===== src/rtl/tetris_cmd_scheduler.sv =====
`default_nettype none
// ============================================================================
// Module      : tetris_cmd_scheduler
// Description : Gravity timer plus one-deep request queue per source. Drop
//               requests have absolute priority; rotate/left/right/hold are
//               served round-robin. One command at a time is offered to the
//               game control logic over a valid/ready handshake.
// Revision    : 1.0 - initial release
// ============================================================================
module tetris_cmd_scheduler #(
    parameter int unsigned DROP_BASE = 25000000,
    parameter int unsigned DROP_STEP = 2000000,
    parameter int unsigned DROP_MIN  = 2500000,
    parameter int unsigned CNT_W     = 25
) (
    input  logic       clk,
    input  logic       rst,
    input  logic       run_en,
    input  logic [3:0] level,
    input  logic       move_right,
    input  logic       move_left,
    input  logic       rotate_r,
    input  logic       change,
    output logic       cmd_valid,
    output logic [2:0] cmd_code,
    input  logic       cmd_ready,
    output logic       overrun
);

    // Interval arithmetic is done 4 bits wider than the counter so the
    // level product never wraps before the clamp comparison.
    localparam int unsigned          c_wide_w    = CNT_W + 4;
    localparam logic [c_wide_w-1:0]  c_base      = c_wide_w'(DROP_BASE);
    localparam logic [c_wide_w-1:0]  c_step      = c_wide_w'(DROP_STEP);
    localparam logic [c_wide_w-1:0]  c_min       = c_wide_w'(DROP_MIN);
    localparam logic [c_wide_w-1:0]  c_slack     = c_wide_w'(DROP_BASE - DROP_MIN);
    localparam logic [2:0]           c_code_none = 3'd0;
    localparam logic [2:0]           c_code_drop = 3'd1;

    typedef enum logic [0:0] {
        ST_IDLE  = 1'b0,
        ST_ISSUE = 1'b1
    } state_t;

    // Pending vector layout: [0] drop, [1] rotate, [2] left, [3] right, [4] hold
    logic [4:0]          r_pend;
    logic [4:0]          w_req;
    logic [4:0]          w_clr;
    logic [CNT_W-1:0]    r_cnt;
    logic [c_wide_w-1:0] w_prod;
    logic [c_wide_w-1:0] w_interval;
    logic [c_wide_w-1:0] w_cnt_wide;
    logic                w_tick;
    logic                r_overrun;
    logic                w_overrun_nxt;
    state_t              r_state;
    state_t              w_state_nxt;
    logic [2:0]          r_code;
    logic [2:0]          w_code_nxt;
    logic [1:0]          r_rr;
    logic [1:0]          w_rr_nxt;
    logic [1:0]          w_idx;
    logic [1:0]          w_win;
    logic                w_win_vld;

    // Gravity interval from the current level, clamped at the floor
    always_comb begin
        w_prod     = c_wide_w'(level) * c_step;
        w_interval = (w_prod > c_slack) ? c_min : (c_base - w_prod);
    end

    assign w_cnt_wide = c_wide_w'(r_cnt);
    // ">=" rather than "==" so a shortened interval fires on the next edge
    assign w_tick     = run_en & (w_cnt_wide >= (w_interval - c_wide_w'(1)));
    assign w_req      = {change, move_right, move_left, rotate_r, w_tick};

    // Gravity counter: free-runs while in game, reloads on each tick
    always_ff @(posedge clk or posedge rst) begin
        if (rst) begin
            r_cnt <= '0;
        end else if (!run_en || w_tick) begin
            r_cnt <= '0;
        end else begin
            r_cnt <= r_cnt + CNT_W'(1);
        end
    end

    // Round-robin search over the four key sources starting at r_rr;
    // iterating downwards lets the closest pending source win.
    always_comb begin
        w_win     = r_rr;
        w_win_vld = 1'b0;
        w_idx     = r_rr;
        for (int k = 3; k >= 0; k--) begin
            w_idx = r_rr + 2'(k);
            if (r_pend[3'(w_idx) + 3'd1]) begin
                w_win     = w_idx;
                w_win_vld = 1'b1;
            end
        end
    end

    // Next-state, command latch, grant-clear and pointer update
    always_comb begin
        w_state_nxt = r_state;
        w_code_nxt  = r_code;
        w_rr_nxt    = r_rr;
        w_clr       = '0;
        case (r_state)
            ST_IDLE: begin
                if (r_pend[0]) begin
                    w_code_nxt  = c_code_drop;
                    w_clr[0]    = 1'b1;
                    w_state_nxt = ST_ISSUE;
                end else if (w_win_vld) begin
                    w_code_nxt                 = 3'(w_win) + 3'd2;
                    w_clr[3'(w_win) + 3'd1]    = 1'b1;
                    w_rr_nxt                   = w_win + 2'd1;
                    w_state_nxt                = ST_ISSUE;
                end
            end
            ST_ISSUE: begin
                if (cmd_ready) begin
                    w_state_nxt = ST_IDLE;
                    w_code_nxt  = c_code_none;
                end
            end
            default: begin
                w_state_nxt = ST_IDLE;
                w_code_nxt  = c_code_none;
            end
        endcase
        // Leaving the game abandons any offered command; rr survives
        if (!run_en) begin
            w_state_nxt = ST_IDLE;
            w_code_nxt  = c_code_none;
            w_rr_nxt    = r_rr;
            w_clr       = '0;
        end
    end

    // FSM state, latched command and round-robin pointer
    always_ff @(posedge clk or posedge rst) begin
        if (rst) begin
            r_state <= ST_IDLE;
            r_code  <= c_code_none;
            r_rr    <= 2'd0;
        end else begin
            r_state <= w_state_nxt;
            r_code  <= w_code_nxt;
            r_rr    <= w_rr_nxt;
        end
    end

    // A new request wins over a same-cycle grant clear, so only a hit on a
    // bit that stays pending counts as an overrun.
    assign w_overrun_nxt = run_en & (|(w_req & r_pend & ~w_clr));

    // Pending bits and the registered overrun pulse
    always_ff @(posedge clk or posedge rst) begin
        if (rst) begin
            r_pend    <= '0;
            r_overrun <= 1'b0;
        end else if (!run_en) begin
            r_pend    <= '0;
            r_overrun <= 1'b0;
        end else begin
            r_pend    <= w_req | (r_pend & ~w_clr);
            r_overrun <= w_overrun_nxt;
        end
    end

    assign cmd_valid = (r_state == ST_ISSUE);
    assign cmd_code  = r_code;
    assign overrun   = r_overrun;

endmodule
`default_nettype wire

===== config.mk =====
export PLATFORM = asap7
export DESIGN_NAME = tetris_cmd_scheduler
export DESIGN_NICKNAME = d
export VERILOG_FILES = /design/src/rtl/tetris_cmd_scheduler.sv
export SDC_FILE = /design/constraint.sdc
export NUM_CORES = 1
export LEC_CHECK = 0
export CAP_MARGIN = 0
export CORE_AREA = 3 3 11.8 12
export CORNER = TC
export DETAILED_ROUTE_END_ITERATION = 8
export DIE_AREA = 0 0 14.8 15
export DONT_BUFFER_PORTS = 1
export PLACE_DENSITY = 0.77
export SYNTH_ARGS = -nofsm -noshare
export SYNTH_HDL_FRONTEND = slang
export SYNTH_SLANG_ARGS = --single-unit
export TNS_END_PERCENT = 20

===== constraint.sdc =====
# times in ps, capacitances in fF
create_clock -name clk -period 420 [get_ports clk]
set_input_delay 42 -clock clk [delete_from_list [all_inputs] [get_ports clk]]
set_output_delay 42 -clock clk [all_outputs]
set_load 1 [all_outputs]

* Word level (Yosys, flattened, before mapping)
Index checks and enable logic that the tools add are counted.
Storage, ports and cells: flip-flop bits (word level) 37, bits of input ports 12, output and inout port bits 5, word-level logic and storage cells 82
Cells by class: add/subtract/negate cells 13, multiply operators 1, order comparisons 8, equality and inequality tests 2, mux-type cells 37, bitwise gates (word level) 9, reduce and logical (&&, ||, !) cells 6
Operators with widths (number):
- >= comparator 25 x 29 -> 1 bit | 1
- two-way mux 29 bit | 1
- subtractor 29 x 1 -> 29 bit, second input constant | 1
- subtractor 25 x 25 -> 26 bit, first input constant | 1
- adder 25 x 1 -> 25 bit, second input constant | 1
- > comparator 25 bit, second input constant | 1
- two-way mux 25 bit | 1
- < comparator 3 x 4 -> 1 bit, second input constant | 5
- two-way mux 5 bit | 4
- multiplier 4 x 14 -> 18 bit, second input constant | 1
- adder 2 x 1 -> 3 bit, second input constant | 5
- bitwise AND 5 bit | 3
- two-way mux 1 bit | 15
- binary-select mux 1 bit (select 3 bit) | 4
- two-way mux 3 bit | 4
- two-way mux 2 bit | 4
- one-hot mux 3 bit (2 select lines) | 1
- NOT 5 bit | 1
- bitwise OR 5 bit | 1
- OR reduction 5 bit | 1
- adder 2 x 1 -> 2 bit, second input constant | 2
- adder 2 bit, second input constant | 2
- two-way mux 4 bit | 1
- inequality test 4 bit, second input constant | 1
- other kinds (12) | 14

* Depth between registers and ports, before layout
Gate-level depths: netlist (run 1).
depth after elaboration 22, depth in mapped cells 12

* Worst setup path after synthesis (run 1)
No wires, ideal clock.
path kind reg-to-reg, start register r_cnt[0], end register r_cnt[24], data arrival time 432.4 ps, data required time 401.2 ps, slack -31.1 ps, cell stages (with the launch flop) 9, path buffers 0, clock period less this slack 451.1 ps, path through DFFASRHQNx1 -> OR5x1 -> OR5x1 -> OR5x1 -> OR5x1 -> OR4x1 -> OR2x2 -> OAI21x1 -> AND2x2
On the way: word-level cells in the longest chain between the ends 4, elaborated cells on any way between the ends 5, classes of those cells add/sub (1); order compare (1); mux (1); bitwise (1); reduce/logical (1)
Ends and longest elaborated chain:
- start, declared | RTL line 49 | logic [CNT_W-1:0] r_cnt;
- start signal, assigned | RTL line 84 | r_cnt <= r_cnt + CNT_W'(1);
- >= comparator 25 x 29 -> 1 bit | RTL line 74 | assign w_tick = run_en & (w_cnt_wide >= (w_interval - c_wide_w'(1)));
- bitwise AND 1 bit | RTL line 74
- logical OR 1 bit | RTL line 81 | end else if (!run_en || w_tick) begin
- two-way mux 25 bit (*) | RTL line 81
Every way passes the cells marked *; elsewhere a longest branch is shown, timed or not. A chain may end at the register's enable or synchronous reset.

* Worst setup path after layout (run 1)
Ends and elaborated chain as after synthesis.

==> results.cfg, run 1 <==
[timing]
layout_worst_path_cycle_share = 0.978
setup_violations = 0
finalHoldViolCount = 0
final_max_slew_viol_count = 0
maxSlewHeadroom = 0.643
setup_tns_ps = 0
rsz0062_at_grt = false
final.min_clock_period_ps = 411
tightest_slew_ps = 114
max_freq_mhz = 2440
fin_worst_skew_ps = 5.89

[pwr]
p_leak_nw = 35.9
peakVddDrop_mv = 1.34
cellPowerDensity_mw_per_mm2 = 4290

[drt]
drt-initial-drc-count = 104
routed-wl-m4_um = 81
vias = 3324
first_pass_iters = 4
wl_m2_um = 311
drc = 0
routed_wirelength_um = 859
m3_length_um = 431
vias_per_cell = 7.49
antenna_left = 0
wl_per_cell_um = 1.93

[logic_synthesis]
yosysSeqAreaShare = 0.326
mappedNetlistArea_um2 = 43.0
ys_seq_elements = 37
synth_cell_types = 35
synth_flop_cell = DFFASRHQNx1
synth_common_cells = 37 x DFFASRHQNx1, 27 x INVx1, 24 x NAND2x1
yosys_warnings = 1
synthCells = 331
async_reset_ff_frac = 1.00
synth.avg_cell_area_um2 = 0.130
synth_top_area_cell = DFFASRHQNx1
synth_area_leaders = DFFASRHQNx1 33%, NAND2x1 4.9%, AND3x1 4.5%
yosys.area.top_type_share = 0.326
synth_most_common_cell = DFFASRHQNx1

[place]
dp.cells = 429
io_buffers = 0
place.gp.congestion = 0.548
dp_hpwl_um = 629

[worst_setup_path]
path_class = flip-flop to flip-flop
r2r_slack_ps = 9
crit_fanout = 4
r2r_end = r_cnt[24]
cp-end-kind = flip-flop
regToRegStartpoint = r_cnt[0]
r2r_cells = 8
start_kind = flip-flop
cp.arrival_ps = 449
cp.required_ps = 458
crit_path_start = r_cnt[0]

[outcome]
status = finished, final reports clean

[clocking]
root_buffer = BUFx2
cts_buffer_depth = 2
clk_pin_slew_ps = 34
cts_tree = built
cts.sinks = 37
clock_latency_ps = 53
cts_made_buffers = 5
post_cts_resized = 0
htree_levels = 2

[finish]
drive_above_1_share = 0.313
areaGrowthSynthToFinish_pct = 11.4
final_cells = 444
nets = 393
diodes = 0
fillers = 434
fin_util = 0.634

[global_routing]
grt_pass1_vias = 3019
gr-total-overflow = 0
grtUsageTotal = 0.0466
grt_max_degree = 38
grt_pass1_wl_um = 1420

[floorplan]
io_pins = 17
core_um2 = 75.6
chipWidth_um = 14.8
initial_core_util = 0.569
dieHeight_um = 15
rows = 32
die-area_um2 = 222

[min_path]
hold_path_class = input pin to async pin

[job]
drv_cap = 0
==> metrics by stage <==
step	hold slack [ps]	worst slack (ps)	power [mW]	cell area, µm²
detailed placement	45.6	12.3	0.151	46.7
global route	1.55	0.415	0.214	47.9
CTS	3.92	6.49	0.207	47.8
finish	5.03	9.35	0.206	47.9
global placement	46.1	17.7	0.150	46.7
floorplan	44.9	-28.2	0.150	44.6
==> per-layer routing <==
layer / up-vias / global-route usage / share of wire
M5: 0 / 0.0164 / 0.041
M6: 0 / 0 / 0
M3: 209 / 0.0935 / 0.50
M4: 18 / 0.00755 / 0.094
M1: 1252 / - / -
M2: 1845 / 0.107 / 0.36
M7: - / 0 / 0
==> cells by family after synthesis <==
group           after synthesis  share of synthesized area
other cells                   1                    0.00102
simple gates                125                      0.265
buf+inv                      50                     0.0667
compound gates              105                      0.292
flops                        37                      0.326
xor+xnor                     13                     0.0488
==> where the power goes <==
group	internal (mW)	leakage (nW)	switching (mW)
clock network	0.0222	0.648	0.0332
registers	0.0726	5.51	0.00850
logic	0.0332	29.8	0.0361
==> worst max-delay path, stage by stage, from the launching register on <==
cell,delay [ps]
DFFASRHQNx1,66
OR5x1,54
OR5x1,54
OR5x1,49
OR5x1,63
OR4x1,44
OR2x2,31
OAI21x1,13
AND2x2,22
==> how the worst max path moves through the flow <==
stage,endpoint,slack (ps),cells past startpoint
final,r_cnt[24],9,8
after global routing,r_cnt[24],0.4,8
after CTS,r_cnt[24],6,8
after detailed placement,r_cnt[24],12,8
after global placement,r_cnt[23],18,8
after floorplan,r_cnt[23],-28,8
==> registers in the layout, summed over array words and instances (netlist names) <==
register and cells:
overrun 1, r_pend 5, cmd_valid 1, r_rr 2, r_cnt 25, cmd_code 3
==> cell type report <==
cell class | count | area, µm² | share of cell area
Tie cell | 37 | 1.62 | 0.0338
Tap cell | 64 | 1.87 | 0.0389
Multi-Input combinational cell | 243 | 26.1 | 0.544
Inverter | 27 | 1.18 | 0.0246
Sequential cell | 37 | 14.0 | 0.293
Timing Repair Buffer | 30 | 2.58 | 0.0538
Clock buffer | 6 | 0.569 | 0.0119
==> layout by cell type (no fill, tap or decap), types with 2 or more instances in the layout <==
master	instances
AND2x2	18
XOR2x2	4
OAI21x1	15
OA22x2	3
AND4x1	4
OR2x2	15
OR5x1	6
BUFx2	12
AND3x1	22
OR4x1	7
NOR2x1	12
AO222x2	2
NAND3x1	2
OR3x1	15
OAI22x1	4
AOI22x1	4
OA211x2	13
AO22x1	8
OA21x2	16
NAND2x1	24
XNOR2x2	8
AO21x1	21
BUFx3	22
AO221x1	6
TIEHIx1	37
AOI21x1	3
INVx1	27
DFFASRHQNx1	37
AO32x1	5
==> timing repair <==
| action | CTS | global route |
|---|---|---|
| setup buffers | 0 | 2 |
| hold buffers | 7 | 0 |
| endpoints found under the setup margin | 0 | 2 |
| hold endpoints to repair | 10 | 0 |
Note: power is estimated with default switching activity, not from simulation.
==> run 2: changes to the inputs <==
- ABC_AREA: default -> 1
- CORE_AREA: 3 3 11.8 12 -> 3 3 12.5 12.7
- DIE_AREA: 0 0 14.8 15 -> 0 0 15.5 15.7
- PLACE_DENSITY: 0.77 -> 0.78
==> results.cfg, run 2 <==
[timing]
setup_tns_ps = 0
whs_ps = 3.90
final_max_slew_viol_count = 0
fin_worst_skew_ps = 6.30
maxSlewHeadroom = 0.603
max_freq_mhz = 2520
final.min_clock_period_ps = 397
finalHoldViolCount = 0
layout_worst_path_cycle_share = 0.946
rsz0062_at_grt = false
setup_violations = 0
tightest_slew_ps = 127
setup_ws_ps = 22.6

[min_path]
min-delay-start = rotate_r
worst_hold_path.endpoint = r_pend[1]
whs_path_depth = 2
hold_path_class = input pin to flip-flop

[clocking]
clock_latency_ps = 56
htree_levels = 2
post_cts_resized = 0
root_buffer = BUFx2
cts_buffer_depth = 2
cts.sinks = 37
cts_setup_buffers = 0
clk_pin_slew_ps = 41
cts_tree = built
cts_made_buffers = 5

[drt]
vias = 3237
drt-initial-drc-count = 17
routed_wirelength_um = 832
vias_per_cell = 6.30
drc = 0
wl_per_cell_um = 1.62
antenna_left = 0
first_pass_iters = 4

[place]
place.gp.congestion = 0.579
io_buffers = 0
dp_hpwl_um = 691
postPlaceCellArea_um2 = 52.8
dp.cells = 496
pre_cts_ws_ps = 30.0

[finish]
layout_commonest_cell = NAND2x1
final_cells = 514
final_cell_area_um2 = 54.3
final_cell_mix = 55 x NAND2x1, 53 x INVx1, 40 x NOR2x1, 37 x DFFASRHQNx1, 37 x TIEHIx1
seqCellArea_um2 = 14.0
nets = 455
areaGrowthSynthToFinish_pct = 7.07
largest_register_ffs = 25
fillers = 478
diodes = 0
fin_util = 0.608
multiInputGateArea_um2 = 31.8
drive_above_1_share = 0.266
regMostFlops = r_cnt

[worst_setup_path]
r2r_end = r_cnt[24]
cp.arrival_ps = 434
cpMostUsedCell = NOR2x1
r2r_slack_ps = 23
cp-end-kind = flip-flop
regToRegStartpoint = r_cnt[0]
path_class = flip-flop to flip-flop
crit_family = simple AND/OR/NAND/NOR gates
crit_chain = OR4x1 -> NOR2x1 -> NAND2x1 -> NOR2x1 -> AND4x1 -> INVx1 -> NOR3x1 -> INVx1 -> OA21x2 -> NOR2x1
cpPeakStageDelay_ps = 81
worst-path-buf-inv = 2
cp.required_ps = 457
start_kind = flip-flop
path_depth = 10
cp_slowest_cell = DFFASRHQNx1
r2r_cells = 10
crit_fanout = 5

[logic_synthesis]
synth.avg_cell_area_um2 = 0.128
synth_flop_cell = DFFASRHQNx1
synth_top_area_cell = DFFASRHQNx1
yosys.area.top_type_share = 0.277
async_reset_ff_frac = 1.00
synth_most_common_cell = NAND2x1
synthCells = 397
ys_seq_elements = 37
mappedNetlistArea_um2 = 50.7
yosys_warnings = 1
synth_cell_types = 39
yosysSeqAreaShare = 0.277
synth_area_leaders = DFFASRHQNx1 28%, NAND2x1 9.5%, NOR2x1 6.9%
synth_common_cells = 55 x NAND2x1, 53 x INVx1, 40 x NOR2x1

[floorplan]
core_um2 = 89.3
rows = 35
initial_core_util = 0.568
chipWidth_um = 15.5
dieHeight_um = 15.7
io_pins = 17
die-area_um2 = 243

[pwr]
p_total_mw = 0.421
cellPowerDensity_mw_per_mm2 = 7740
p_leak_nw = 38.4
peakVddDrop_mv = 3.31

[job]
drv_cap = 0

[outcome]
status = finished, final reports clean

[global_routing]
grtUsageTotal = 0.0422
grt_pass1_wl_um = 1390
gr-total-overflow = 0
grt_pass1_vias = 3087
grt_max_degree = 38
## run 2: layer usage
metal | GRT usage | vias up | wire length (µm)
M3 | 0.0904 | 130 | 439
M7 | 0 | - | 0
M5 | 0.0133 | 0 | 33
M4 | 0.0132 | 19 | 63
M6 | 0 | 0 | 0
M2 | 0.0863 | 1790 | 295
M1 | - | 1298 | -
## run 2: kinds of logic (layout without fill, tap and decap cells)
| kind of cell | count (synthesis) | in the layout | share of synthesized area |
|---|---|---|---|
| flops | 37 | 37 | 0.277 |
| buf+inv | 72 | 83 | 0.0966 |
| other cells | 1 | 37 | 0.000862 |
| fa+ha+maj | 1 | 1 | 0.00259 |
| compound gates | 78 | 78 | 0.170 |
| xor+xnor | 29 | 29 | 0.0926 |
| simple gates | 179 | 179 | 0.360 |
## run 2: final cells by class
type	count	share of cell area
Tap cell	70	0.0376
Sequential cell	37	0.258
Multi-Input combinational cell	287	0.585
Timing Repair Buffer	16	0.0252
Clock buffer	6	0.0105
Clock inverter	2	0.00376
Tie cell	37	0.0298
Inverter	59	0.0502
## run 2: report_power, final
part | internal (mW) | leakage, nW | total, mW | switching, mW
logic | 0.0938 | 32.0 | 0.267 | 0.173
registers | 0.0793 | 5.51 | 0.0893 | 0.0100
clock network | 0.0250 | 0.904 | 0.0641 | 0.0392
total | 0.198 | 38.4 | 0.421 | 0.222
## run 2: how the worst max path moves through the flow
stage          startpoint  slack, ps        end
2_1_floorplan    r_cnt[0]         69  r_cnt[24]
3_3_place_gp     r_cnt[0]         33  r_cnt[24]
3_5_place_dp     r_cnt[0]         30  r_cnt[24]
4_1_cts          r_cnt[0]         24  r_cnt[24]
5_1_grt          r_cnt[0]          8  r_cnt[24]
6_report         r_cnt[0]         23  r_cnt[24]
## run 2: repair_timing
action,in CTS,in global routing
endpoints found under the setup margin,0,0
endpoints found under the hold margin,10,4
hold buffers,7,3
==> run 3: changes to the inputs <==
--- a/config.mk
+++ b/config.mk
@@ -14,4 +14,5 @@
 export DONT_BUFFER_PORTS = 1
 export PLACE_DENSITY = 0.78
+export SKIP_CTS_REPAIR_TIMING = 1
 export SYNTH_ARGS = -nofsm -noshare
 export SYNTH_HDL_FRONTEND = slang
==> constraint.sdc (replaced) <==
# times in ps, capacitances in fF
create_clock -name clk -period 420 [get_ports clk]
set_input_delay 63 -clock clk [delete_from_list [all_inputs] [get_ports clk]]
set_output_delay 63 -clock clk [all_outputs]
set_load 1 [all_outputs]
==> results.cfg, run 3 (synthesis gave the netlist of run 2 again) <==
[outcome]
status = finished, final reports clean

[global_routing]
grtUsageTotal = 0.0417
grt_pass1_vias = 2984
gr-total-overflow = 0
grt_max_degree = 38
grt_pass1_wl_um = 1360

[place]
dp_hpwl_um = 685
io_buffers = 0
postPlaceCellArea_um2 = 52.8
dp.cells = 496
place.gp.congestion = 0.571
pre_cts_ws_ps = 30.1

[floorplan]
io_pins = 17
core_um2 = 89.3
rows = 35
initial_core_util = 0.568
chipWidth_um = 15.5
dieHeight_um = 15.7
die-area_um2 = 243

[finish]
layout_commonest_cell = NAND2x1
nets = 448
regMostFlops = r_cnt
final_cell_mix = 55 x NAND2x1, 53 x INVx1, 40 x NOR2x1, 37 x DFFASRHQNx1, 37 x TIEHIx1
drive_above_1_share = 0.254
fin_util = 0.602
final_cells = 507
areaGrowthSynthToFinish_pct = 5.95
final_cell_area_um2 = 53.7
largest_register_ffs = 25
fillers = 506
diodes = 0

[clocking]
htree_levels = 2
cts.sinks = 37
cts_tree = built
cts_made_buffers = 5
clock_latency_ps = 56
cts_buffer_depth = 2
root_buffer = BUFx2
clk_pin_slew_ps = 41

[drt]
antenna_left = 0
drc = 0
first_pass_iters = 4
wl_per_cell_um = 1.65
routed_wirelength_um = 837
drt-initial-drc-count = 32
vias = 3223
vias_per_cell = 6.36

[worst_setup_path]
start_kind = flip-flop
cp-end-kind = flip-flop
crit_fanout = 5
path_class = flip-flop to flip-flop
cp.required_ps = 457
cp.arrival_ps = 430
r2r_slack_ps = 27

[timing]
tightest_slew_ps = 118
layout_worst_path_cycle_share = 0.935
fin_worst_skew_ps = 6.18
whs_ps = 4.47
maxSlewHeadroom = 0.631
setup_ws_ps = 27.2
rsz0062_at_grt = false
max_freq_mhz = 2550
finalHoldViolCount = 0
final.min_clock_period_ps = 393
setup_violations = 0
setup_tns_ps = 0
final_max_slew_viol_count = 0

[pwr]
switching_share = 0.531
cellPowerDensity_mw_per_mm2 = 7830
p_total_mw = 0.421
pwr-share-comb = 0.633
clkPwrFrac = 0.153
pwr-share-seq = 0.214
p_sw_mw = 0.223
intPower_mw = 0.197
peakVddDrop_mv = 3.59
p_leak_nw = 37.8

[job]
drv_cap = 0

[min_path]
hold_path_class = input pin to flip-flop
## run 3: cell types whose count changed in the layout (fill, tap and decap cells not counted)
cell | previous run | this run
BUFx6f | 2 | 1
BUFx3 | 4 | 5
BUFx2 | 15 | 8
## run 3: final timing paths
path	from	to	cells past startpoint
min in group asynchronous	rst	r_cnt[13]	2
max reg2reg	r_cnt[0]	r_cnt[24]	10
min reg2reg	cmd_code[2]	cmd_code[2]	2
max in group asynchronous	rst	r_cnt[2]	2
max	r_cnt[0]	r_cnt[24]	10
min	rotate_r	r_pend[1]	1
## run 3: power groups by stage
stage	Clock, mW	Sequential (mW)	Combinational, mW
after floorplan	0	0.0866	0.255
after global placement	0	0.0921	0.262
after detailed placement	0	0.0924	0.264
after CTS	0.0654	0.0898	0.265
after global routing	0.0687	0.0904	0.279
final	0.0645	0.0899	0.266
## run 3: per-layer routing
layer  GRT usage  vias up  wire length (µm)
M1             -     1285                 -
M2        0.0838     1809               305
M3        0.0922      111               449
M4        0.0127       18                57
M5        0.0110        0                24
M6             0        0                 0
M7             0        -                 0
## run 3: critical path, stage by stage (launching register included)
cell	delay, ps
DFFASRHQNx1	81
OR4x1	53
NOR2x1	25
NAND2x1	26
NOR2x1	32
AND4x1	55
INVx1	26
NOR3x1	21
INVx1	17
OA21x2	27
NOR2x1	9
## run 3: cell type report
cell class	count	area, µm²	area share
clock buffer	6	0.569	0.0106
clock inverter	2	0.204	0.00380
inverter	59	2.73	0.0507
multi-input combinational	287	31.8	0.591
sequential	37	14.0	0.261
tap	70	2.04	0.0380
tie	37	1.62	0.0301
timing repair buffer	9	0.802	0.0149
